## src/rtl/demux2_pkg.sv

```systemverilog
// rtl/demux2_pkg.sv - route FSM states and route encodings for the 1:2 stream demultiplexer
package demux2_pkg;

  typedef enum logic [1:0] {
    IDLE  = 2'd0,
    LOCK0 = 2'd1,
    LOCK1 = 2'd2
  } route_state_e;

  localparam logic ROUTE_OUT1 = 1'b0;
  localparam logic ROUTE_OUT2 = 1'b1;

  function automatic route_state_e lock_state(input logic route);
    return (route == ROUTE_OUT2) ? LOCK1 : LOCK0;
  endfunction

endpackage

```

## src/rtl/demux2_stream_slot.sv

```systemverilog
// rtl/demux2_stream_slot.sv - one-entry registered output slot with load/drain and free flag
module stream_slot #(
  parameter int WIDTH = 1
) (
  input  logic             clk,
  input  logic             rst,
  input  logic             load,
  input  logic [WIDTH-1:0] load_data,
  input  logic             load_last,
  input  logic             out_ready,
  output logic             out_valid,
  output logic [WIDTH-1:0] out_data,
  output logic             out_last,
  output logic             free
);

  logic             valid_q, valid_d;
  logic [WIDTH-1:0] data_q, data_d;
  logic             last_q, last_d;

  // A draining slot counts as free so it can be refilled without a bubble.
  assign free = ~valid_q | out_ready;

  always_comb begin
    valid_d = valid_q;
    data_d  = data_q;
    last_d  = last_q;
    if (load) begin
      valid_d = 1'b1;
      data_d  = load_data;
      last_d  = load_last;
    end else if (valid_q && out_ready) begin
      valid_d = 1'b0;
    end
  end

  always_ff @(posedge clk or posedge rst) begin
    if (rst) begin
      valid_q <= 1'b0;
      data_q  <= '0;
      last_q  <= 1'b0;
    end else begin
      valid_q <= valid_d;
      data_q  <= data_d;
      last_q  <= last_d;
    end
  end

  assign out_valid = valid_q;
  assign out_data  = data_q;
  assign out_last  = last_q;

endmodule

```

## src/rtl/demux2_stream.sv

```systemverilog
// rtl/demux2_stream.sv - registered 1:2 stream demultiplexer with optional per-packet route lock
module demux2_stream
  import demux2_pkg::*;
#(
  parameter int WIDTH       = 1,
  parameter int PACKET_MODE = 1
) (
  input  logic             clk,
  input  logic             rst,
  input  logic [WIDTH-1:0] in_data,
  input  logic             in_last,
  input  logic             in_sel,
  input  logic             in_valid,
  output logic             in_ready,
  output logic [WIDTH-1:0] out1_data,
  output logic             out1_last,
  output logic             out1_valid,
  input  logic             out1_ready,
  output logic [WIDTH-1:0] out2_data,
  output logic             out2_last,
  output logic             out2_valid,
  input  logic             out2_ready
);

  route_state_e state_q, state_d;
  logic         route;
  logic         free1, free2;
  logic         accept;
  logic         load1, load2;

  // While locked the packet's first-beat route wins over in_sel.
  always_comb begin
    route = in_sel;
    if (PACKET_MODE != 0) begin
      case (state_q)
        LOCK0:   route = ROUTE_OUT1;
        LOCK1:   route = ROUTE_OUT2;
        default: route = in_sel;
      endcase
    end
  end

  assign in_ready = ~rst & ((route == ROUTE_OUT2) ? free2 : free1);
  assign accept   = in_valid & in_ready;
  assign load1    = accept & (route == ROUTE_OUT1);
  assign load2    = accept & (route == ROUTE_OUT2);

  always_comb begin
    state_d = state_q;
    if (PACKET_MODE != 0 && accept) begin
      if (in_last) begin
        state_d = IDLE;
      end else if (state_q == IDLE) begin
        state_d = lock_state(route);
      end
    end
  end

  always_ff @(posedge clk or posedge rst) begin
    if (rst) begin
      state_q <= IDLE;
    end else begin
      state_q <= state_d;
    end
  end

  stream_slot #(.WIDTH(WIDTH)) u_slot1 (
    .clk       (clk),
    .rst       (rst),
    .load      (load1),
    .load_data (in_data),
    .load_last (in_last),
    .out_ready (out1_ready),
    .out_valid (out1_valid),
    .out_data  (out1_data),
    .out_last  (out1_last),
    .free      (free1)
  );

  stream_slot #(.WIDTH(WIDTH)) u_slot2 (
    .clk       (clk),
    .rst       (rst),
    .load      (load2),
    .load_data (in_data),
    .load_last (in_last),
    .out_ready (out2_ready),
    .out_valid (out2_valid),
    .out_data  (out2_data),
    .out_last  (out2_last),
    .free      (free2)
  );

endmodule

```

## config.mk

```make
export PLATFORM = asap7
export DESIGN_NAME = demux2_stream
export DESIGN_NICKNAME = d
export VERILOG_FILES = /design/src/rtl/demux2_pkg.sv /design/src/rtl/demux2_stream_slot.sv /design/src/rtl/demux2_stream.sv
export SDC_FILE = /design/constraint.sdc
export NUM_CORES = 1
export LEC_CHECK = 0
export ABC_AREA = 1
export BUFFER_PORTS_ARGS = -buffer_cell BUFx2_ASAP7_75t_R
export CORE_MARGIN = 1.5
export CORE_UTILIZATION = 44
export CORNER = TC
export DETAILED_ROUTE_END_ITERATION = 8
export MAX_ROUTING_LAYER = M5
export PLACE_DENSITY = 0.78
export SLEW_MARGIN = 20
export SYNTH_ARGS = -nofsm -noshare
export SYNTH_HDL_FRONTEND = slang
export SYNTH_HIERARCHICAL = 1
export SYNTH_MINIMUM_KEEP_SIZE = 0
export SYNTH_SLANG_ARGS = --single-unit
```

## constraint.sdc

```tcl
# times in ps, capacitances in fF
create_clock -name clk -period 455 [get_ports clk]
set_clock_uncertainty 5 [all_clocks]
set_input_delay 68.25 -clock clk [delete_from_list [all_inputs] [get_ports clk]]
set_output_delay 68.25 -clock clk [all_outputs]
set_load 5 [all_outputs]
```

==> summary.txt, run 1 <==
Outcome
  – Result of the run: completed

Finish
  – Count of inserted antenna diode cells: 0
  – Number of nets in the finished design: 92
  – Synth-to-Final Area Change: 30.0%
  – Commonest cells after routing, fill and taps aside: 17 x INVx1_ASAP7_75t_R, 17 x BUFx2_ASAP7_75t_R, 9 x OAI21x1_ASAP7_75t_R
  – Final Non-Filler Cells: 112
  – Count of fill cells added during filler insertion: 99
  – Final core utilization: 60.1%
  – Summed area of non-filler cells in the final layout: 10.1 um2
  – Share of cells above drive strength 1: 31.7%

Synthesis
  – Count of mapped cells out of synthesis: 60
  – Post-synthesis simple-gate area fraction: 29.8%
  – Yosys warnings: 34
  – Arithmetic-cell share of the synthesized area counting full adders, half adders and majority gates: 0%
  – Count of state elements after synthesis: 8
  – Synthesized-area fraction occupied by ao, oa, aoi and oai cells: 20.0%
  – Share of the synthesized netlist area taken by xor and xnor gates: 0%
  – Unique masters post-synth: 15
  – Netlist area before placement: 7.79 um2
  – Share of synthesized area occupied by flip-flops and latches: 39.0%
  – Largest family of logic cells by synthesized area: simple AND/OR/NAND/NOR gates
  – Mean post-synth cell area: 0.130 um2

CTS
  – Clock slew at reported path FFs: 16 ps
  – Maximum clock insertion buffer count: 2
  – Post CTS Setup Buffer Count: 0
  – Number of hold buffers added after cts: 0
  – Number of instances resized during post-cts repair: 0
  – # clock sinks: 8
  – Clock tree from TritonCTS: built
  – H-tree lvl count: 1
  – CTS buffer count: 3
  – Source-to-sink clock delay at the later pin of the worst-skew pair: 37 ps
  – Clock Root Buffer: BUFx2_ASAP7_75t_R

Floorplan
  – Core Rows: 15
  – Initial Util: 46.2%
  – DIE AREA: 51.9 um2
  – Die Width: 7.21 um
  – Core Area: 16.8 um2
  – Die boundary height: 7.21 um
  – Count of boundary I/O pins: 15

Power and ir drop
  – Pwr per Cell Area: 11500 nW/um2
  – Share of total power in sequential cells: 35.3%
  – Sw frac: 48.1%
  – Psw: 0.0561 mW
  – Cell-internal power: 0.0607 mW
  – Share of total power in the clock network: 11.6%
  – Combinational power share: 53.1%
  – Power consumption: 0.117 mW
  – Leakage: 6.08 nW
  – Max IR drop VDD: 2530 uV

Worst setup path
  – Slowest library cell on the worst path: DFFASRHQNx1_ASAP7_75t_R
  – Required time at the worst-slack endpoint: 382 ps
  – Kind of start point of the critical path: register
  – Buf/Inv on CP: 1
  – Crit path cell chain: NAND2x1 -> AOI21x1 -> OAI21x1 -> NOR2x1 -> BUFx2
  – Cell class contributing the biggest share of worst-path delay: flip-flops
  – Largest stage delay on the critical path: 75 ps
  – Start-to-end type of the worst setup path: register to output port
  – Capturing element type of the critical path: output port
  – Critical path arrival: 241 ps
  – Maximum fanout count along the critical path: 6

Route
  – WL final: 119 um
  – Total via count after detailed routing: 503
  – DRT antenna net count: 0
  – Drt pass-1 iters: 2
  – Drt via density: 4.49
  – Remaining routing DRC violations: 0
  – DR iter-0 viols: 4
  – Routed wire per std cell: 1.06 um

Run
  – Number of violations of the max-capacitance limit: 0

Placement
  – Post-Place Cell Area: 9.90 um2
  – Detailed placement HPWL: 113 um
  – Count of port buffers added during placement: 14
  – Worst slack, placed: 164 ps
  – Routability congestion estimate: 0.528
  – Number of instances in the placed design: 109

GRT
  – Global-route wire length before repair: 205 um
  – Remaining global-route overflow: 0
  – Global-route usage over all layers: 4.16%
  – Pin count of the biggest net entering global routing: 7
  – Via count of the first global-routing pass: 511

STA
  – Sum Neg Setup Slack: 0 ps
  – Max-slew headroom at the worst pin: 80.5%
  – Final worst setup slack: 140 ps
  – Setup repair after global routing missed its margin: false
  – Time the final worst path needs with I/O delays and setup: 315 ps
  – Final hold violation count: 0
  – Final setup violation count: 0
  – Fin. max-slew vios: 0
  – Transition at the pin with the smallest max-transition slack: 62.5 ps
  – FMAX: 3180 MHz
  – Final worst-path cycle share: 69.2%
  – Final hold slack: 31.3 ps

Hold path
  – Worst hold path type: primary input to asynchronous set/reset pin
## per-layer routing
layer / up-vias / wire [um] / GRT usage (%)
M7: - / 0 / -
M4: 10 / 6 / 1.47
M5: 0 / 11 / 2.16
M3: 24 / 49 / 5.22
M6: 0 / 0 / -
M1: 214 / - / -
M2: 255 / 52 / 7.01
## registers in the layout, indices dropped and copies added, names as in the netlist
signal             count
state_q                2
u_slot1/out_data       1
u_slot1/out_last       1
u_slot1/out_valid      1
u_slot2/out_data       1
u_slot2/out_last       1
u_slot2/out_valid      1
## cells in the mapped netlist
library cell | n | share of area [%]
INVx1_ASAP7_75t_R | 17 | 9.6
NAND2x2_ASAP7_75t_R | 4 | 7.5
OAI21x1_ASAP7_75t_R | 9 | 13
TIEHIx1_ASAP7_75t_R | 3 | 1.7
NOR2x1_ASAP7_75t_R | 4 | 4.5
OA21x2_ASAP7_75t_R | 1 | 1.3
AOI211x1_ASAP7_75t_R | 1 | 2.2
NAND3x2_ASAP7_75t_R | 1 | 3.7
NAND3x1_ASAP7_75t_R | 2 | 4.1
DFFASRHQNx1_ASAP7_75t_R | 8 | 39
AOI21x1_ASAP7_75t_R | 2 | 3.0
OR2x2_ASAP7_75t_R | 3 | 3.4
NAND2x1_ASAP7_75t_R | 3 | 3.4
AND3x1_ASAP7_75t_R | 1 | 1.1
NOR3x1_ASAP7_75t_R | 1 | 2.1
## final cells by class
type / count / area (um2) / area share (%)
multi-input cells: 32 / 3.88 / 38.3
flip-flops and latches: 8 / 3.03 / 30.0
repair buffers: 14 / 1.02 / 10.1
well taps: 30 / 0.875 / 8.65
inverters: 17 / 0.744 / 7.35
tie cells: 8 / 0.350 / 3.46
clock buffers: 3 / 0.219 / 2.16
## final timing paths
path	start	to	slack, ps	cells after the start
hold reg to reg	u_slot2/out_data	u_slot2/out_data	51	1
setup reg to reg	state_q[0]	u_slot1/out_last	174	7
min in group clk	out1_ready	u_slot1/out_valid	36	2
max in group asynchronous	rst	state_q[0]	396	2
setup / recovery	state_q[0]	in_ready	140	5
hold / removal	rst	u_slot2/out_last	31	2
## power groups by stage
stage	Combinational [mW]	Clock [mW]	Sequential (mW)
after floorplan	0.0501	0	0.0407
after global placement	0.0620	0	0.0415
after detailed placement	0.0627	0	0.0419
final	0.0620	0.0136	0.0412
after CTS	0.0628	0.0138	0.0413
after global routing	0.0651	0.0145	0.0419
## cells by family (layout without fill, tap and decap cells)
family / Yosys count / after routing
simple gates: 19 / 19
buf+inv: 17 / 34
compound gates: 13 / 13
flops: 8 / 8
other cells: 3 / 8
(Power assumes the default switching activity.)
==> run 2, diff against run 1 <==
clock period = 310 ps   (was 455 ps; I/O delays follow)
==> summary.txt, run 2 (synthesis gave the netlist of run 1 again) <==
Route
  – WL final: 123 um
  – DR iter-0 viols: 11
  – DRT antenna net count: 0
  – Total via count after detailed routing: 497
  – Remaining routing DRC violations: 0
  – Drt pass-1 iters: 2
  – Drt via density: 4.44
  – Routed wire per std cell: 1.10 um

Worst setup path
  – Largest stage delay on the critical path: 73 ps
  – Start-to-end type of the worst setup path: register to output port
  – Slowest library cell on the worst path: DFFASRHQNx1_ASAP7_75t_R
  – Buf/Inv on CP: 1
  – Critical path arrival: 241 ps
  – Cell seen most often among critical-path stages: NOR2x1_ASAP7_75t_R
  – Kind of start point of the critical path: register
  – Required time at the worst-slack endpoint: 259 ps
  – Capturing element type of the critical path: output port
  – Cell class contributing the biggest share of worst-path delay: flip-flops
  – Crit path cell chain: NOR2x1 -> AOI21x1 -> OAI21x1 -> NOR2x1 -> BUFx2
  – Maximum fanout count along the critical path: 6

STA
  – FMAX: 3420 MHz
  – Transition at the pin with the smallest max-transition slack: 62.6 ps
  – Fin. max-slew vios: 0
  – Final setup violation count: 0
  – Sum Neg Setup Slack: 0 ps
  – Max-slew headroom at the worst pin: 80.4%
  – Final hold violation count: 0
  – Final worst-path cycle share: 94.3%
  – Time the final worst path needs with I/O delays and setup: 292 ps
  – Setup repair after global routing missed its margin: false

Floorplan
  – DIE AREA: 51.9 um2
  – Initial Util: 46.2%
  – Count of boundary I/O pins: 15
  – Core Area: 16.8 um2
  – Core Rows: 15
  – Die boundary height: 7.21 um
  – Die Width: 7.21 um

GRT
  – Via count of the first global-routing pass: 549
  – Remaining global-route overflow: 0
  – Pin count of the biggest net entering global routing: 7
  – Global-route wire length before repair: 226 um
  – Global-route usage over all layers: 4.60%

CTS
  – Clock slew at reported path FFs: 15 ps
  – Number of hold buffers added after cts: 0
  – Maximum clock insertion buffer count: 2
  – Clock tree from TritonCTS: built
  – CTS buffer count: 3
  – H-tree lvl count: 1
  – Post CTS Setup Buffer Count: 0
  – Source-to-sink clock delay at the later pin of the worst-skew pair: 37 ps
  – Clock Root Buffer: BUFx2_ASAP7_75t_R
  – Number of instances resized during post-cts repair: 0
  – # clock sinks: 8

Finish
  – Register name with the most flops: state_q
  – Count of fill cells added during filler insertion: 107
  – Share of cells above drive strength 1: 31.7%
  – Number of nets in the finished design: 92
  – Area occupied by multi-input gates: 3.88 um2
  – Synth-to-Final Area Change: 30.0%
  – Number of flip-flops under the largest register name: 2
  – FF+latch area: 3.03 um2
  – Count of inserted antenna diode cells: 0
  – Commonest cells after routing, fill and taps aside: 17 x INVx1_ASAP7_75t_R, 17 x BUFx2_ASAP7_75t_R, 9 x OAI21x1_ASAP7_75t_R

Placement
  – Detailed placement HPWL: 114 um
  – Count of port buffers added during placement: 14
  – Routability congestion estimate: 0.537

Power and ir drop
  – Sw frac: 48.1%
  – Share of total power in the clock network: 11.5%
  – Pwr per Cell Area: 17000 nW/um2
  – Max IR drop VDD: 3750 uV
  – Combinational power share: 53.0%
  – Leakage: 6.08 nW
  – Psw: 0.0826 mW
  – Power consumption: 0.172 mW
  – Share of total power in sequential cells: 35.4%
  – Cell-internal power: 0.0890 mW

Hold path
  – Worst hold path type: primary input to asynchronous set/reset pin

Run
  – Number of violations of the max-capacitance limit: 0

Outcome
  – Result of the run: completed
run 2: cell counts in the layout (fill, tap and decap cells not counted):
No cell type changed its count.
run 2: final cells by class:
class / instances / share of cell area, %
Sequential cell: 8 / 30.0
Inverter: 17 / 7.35
Clock buffer: 3 / 2.16
Timing Repair Buffer: 14 / 10.1
Multi-Input combinational cell: 32 / 38.3
Tie cell: 8 / 3.46
Tap cell: 30 / 8.65
run 2: path summary, 6_finish.rpt:
kind | startpoint | to | slack [ps] | cells after the start
max in group asynchronous | rst | state_q[1] | 272 | 2
worst min register to register | u_slot1/out_data | u_slot1/out_data | 52 | 1
worst min-delay path | rst | u_slot1/out_valid | 11 | 2
min in group clk | out1_ready | u_slot1/out_valid | 14 | 2
worst max register to register | state_q[0] | u_slot1/out_last | 30 | 7
worst max-delay path | state_q[0] | in_ready | 18 | 5
run 2: per-layer routing:
metal  wire, um  up-vias  share of wire (%)  global-route usage [%]
M4            8        8                6.5                    1.80
M2           51      250                 41                    7.86
M7            0        -                  0                       -
M6            0        0                  0                       -
M1            -      214                  -                       -
M5            9        0                7.3                    2.16
M3           54       25                 44                    5.72
run 2: power groups by stage:
| stage | Sequential [mW] | Clock, mW | Combinational (mW) |
|---|---|---|---|
| after floorplan | 0.0597 | 0 | 0.0735 |
| after global placement | 0.0612 | 0 | 0.0912 |
| after detailed placement | 0.0615 | 0 | 0.0920 |
| after CTS | 0.0608 | 0.0201 | 0.0921 |
| after global routing | 0.0616 | 0.0211 | 0.0965 |
| final | 0.0608 | 0.0198 | 0.0910 |
run 2: worst reg2reg max path: stages, from the launching register on:
cell	delay, ps
DFFASRHQNx1_ASAP7_75t_R	73
NOR2x1_ASAP7_75t_R	28
AOI21x1_ASAP7_75t_R	38
OR2x2_ASAP7_75t_R	36
NAND3x2_ASAP7_75t_R	15
NOR2x1_ASAP7_75t_R	35
NAND2x1_ASAP7_75t_R	19
OAI21x1_ASAP7_75t_R	11
run 2: stage by stage:
stage / worst slack, ps / instances / hold slack [ps] / util (%) / instance area (um2)
final: 17.6 / 112 / 11.1 / 60.1 / 10.1
after floorplan: 43.6 / 65 / 27.0 / - / 8.00
after global routing: 7.84 / 112 / 11.7 / 60.1 / 10.1
after global placement: 30.7 / 109 / 51.7 / 58.8 / 9.90
after CTS: 16.5 / 112 / 10.8 / 60.1 / 10.1
after detailed placement: 26.6 / 109 / 52.4 / 58.8 / 9.90
==> run 3, diff against run 2 <==
BUFFER_PORTS_ARGS = not set   (was -buffer_cell BUFx2_ASAP7_75t_R)
DONT_BUFFER_PORTS = 1   (was not set)
PLACE_DENSITY = 0.7   (was 0.78)
==> summary.txt, run 3 (synthesis gave the netlist of run 1 again) <==
Finish
  – Final core utilization: 55.8%
  – Synth-to-Final Area Change: 20.8%
  – Number of flip-flops under the largest register name: 2
  – Register name with the most flops: state_q
  – Commonest cells after routing, fill and taps aside: 17 x INVx1_ASAP7_75t_R, 9 x OAI21x1_ASAP7_75t_R, 8 x DFFASRHQNx1_ASAP7_75t_R, 8 x TIEHIx1_ASAP7_75t_R, 6 x BUFx2_ASAP7_75t_R
  – Most common cell after layout, fill and taps aside: INVx1_ASAP7_75t_R
  – Share of cells above drive strength 1: 22.2%
  – Count of inserted antenna diode cells: 0
  – Summed area of non-filler cells in the final layout: 9.40 um2
  – Number of nets in the finished design: 82

STA
  – Final hold slack: 2.03 ps
  – Fin. max-slew vios: 0
  – Final setup violation count: 0
  – Final hold violation count: 0
  – Sum Neg Setup Slack: 0 ps
  – Max-slew headroom at the worst pin: 80.3%
  – Final worst-path cycle share: 95.4%
  – FMAX: 3380 MHz
  – Transition at the pin with the smallest max-transition slack: 63.0 ps
  – Final worst setup slack: 14.2 ps
  – Setup repair after global routing missed its margin: false
  – Time the final worst path needs with I/O delays and setup: 296 ps

Route
  – Total via count after detailed routing: 475
  – DR iter-0 viols: 13
  – DRT antenna net count: 0
  – WL final: 121 um
  – Drt pass-1 iters: 3
  – Drt via density: 4.66
  – Remaining routing DRC violations: 0
  – Routed wire per std cell: 1.19 um

Placement
  – Worst slack, placed: 36.1 ps
  – Detailed placement HPWL: 110 um
  – Count of port buffers added during placement: 0
  – Routability congestion estimate: 0.566
  – Post-Place Cell Area: 8.97 um2

CTS
  – Clock tree from TritonCTS: built
  – Clock Root Buffer: BUFx2_ASAP7_75t_R
  – # clock sinks: 8
  – Clock slew at reported path FFs: 15 ps
  – Source-to-sink clock delay at the later pin of the worst-skew pair: 37 ps
  – Number of instances resized during post-cts repair: 0
  – CTS buffer count: 3
  – H-tree lvl count: 1
  – Maximum clock insertion buffer count: 2

Worst setup path
  – Largest stage delay on the critical path: 75 ps
  – Start-to-end type of the worst setup path: register to output port
  – Kind of start point of the critical path: register
  – Launch instance of the worst register-to-register path: state_q[0]
  – Slowest library cell on the worst path: DFFASRHQNx1_ASAP7_75t_R
  – Required time at the worst-slack endpoint: 259 ps
  – Worst setup path startpoint: state_q[0]
  – Capturing element type of the critical path: output port
  – Buf/Inv on CP: 1
  – Cell class contributing the biggest share of worst-path delay: flip-flops
  – Crit path cell chain: NAND2x1 -> AOI21x1 -> BUFx3 -> OAI21x1 -> NOR2x1
  – Maximum fanout count along the critical path: 5
  – Critical path arrival: 244 ps

Floorplan
  – Core Area: 16.8 um2
  – Count of boundary I/O pins: 15
  – Die Width: 7.21 um
  – Die boundary height: 7.21 um
  – Initial Util: 46.2%
  – DIE AREA: 51.9 um2
  – Core Rows: 15

Power and ir drop
  – Leakage: 5.37 nW
  – Pwr per Cell Area: 17200 nW/um2
  – Max IR drop VDD: 3590 uV

GRT
  – Global routing usage on M3: 5.35%
  – Remaining global-route overflow: 0
  – Via count of the first global-routing pass: 506
  – Global routing usage on M4: 2.45%
  – Global-route wire length before repair: 208 um
  – Top Usage Layer GRT: M2
  – Global-route usage over all layers: 4.26%
  – Pin count of the biggest net entering global routing: 6
  – GR M2 Demand/Resource: 6.63%

Hold path
  – Worst hold path type: primary input to register
  – Hold wc startpoint: in_data

Run
  – Number of violations of the max-capacitance limit: 0

Outcome
  – Result of the run: completed
[run 3: changes by cell type in the layout (fill, tap and decap cells not counted), sizes merged]
cell,change
BUF,-10
[run 3: final cells by class]
cell class / count / area, um2
clock buffers: 3 / 0.219
fillers: 120 / 7.44
inverters: 17 / 0.744
multi-input cells: 32 / 3.88
flip-flops and latches: 8 / 3.03
well taps: 30 / 0.875
tie cells: 8 / 0.350
repair buffers: 4 / 0.306
[run 3: worst reg2reg max path, delay by kind of cell, from the launching register on]
| family | cells | stage delay (ps) |
|---|---|---|
| DFF | 1 | 73 |
| and+or+nand+nor | 5 | 132 |
| AOI/OAI and AO/OA | 2 | 43 |
[run 3: final timing paths]
kind                            slack (ps)  depth (start not counted)           endpoint
worst max-delay path                    14                          5           in_ready
worst min-delay path                     2                          2   u_slot2/out_data
worst max register to register          38                          7   u_slot1/out_last
worst min register to register          52                          1   u_slot2/out_data
max in group asynchronous              276                          2         state_q[0]
min in group asynchronous                7                          2  u_slot1/out_valid
[run 3: per-stage QoR]
step	power, mW	instances
6_report	0.162	102
5_1_grt	0.168	102
4_1_cts	0.163	102
3_5_place_dp	0.143	96
3_3_place_gp	0.142	96
2_1_floorplan	0.133	65
[run 3: power by group]
part	switching [mW]	total [mW]	internal [mW]	leakage, nW
Combinational	0.0566	0.0813	0.0247	3.85
Sequential	0.0132	0.0609	0.0477	1.31
Clock	0.0100	0.0199	0.00989	0.205
Total	0.0798	0.162	0.0823	5.37
[run 3: metal layers]
metal	routed length (um)	share of wire (%)
M2	44	36
M3	48	40
M4	18	15
M5	9	7.4
M6	0	0
M7	0	0
[run 3: repair_timing]
item                      CTS  global route
hold buffers                3             0
hold endpoints to repair   10             0
setup buffers               0             0
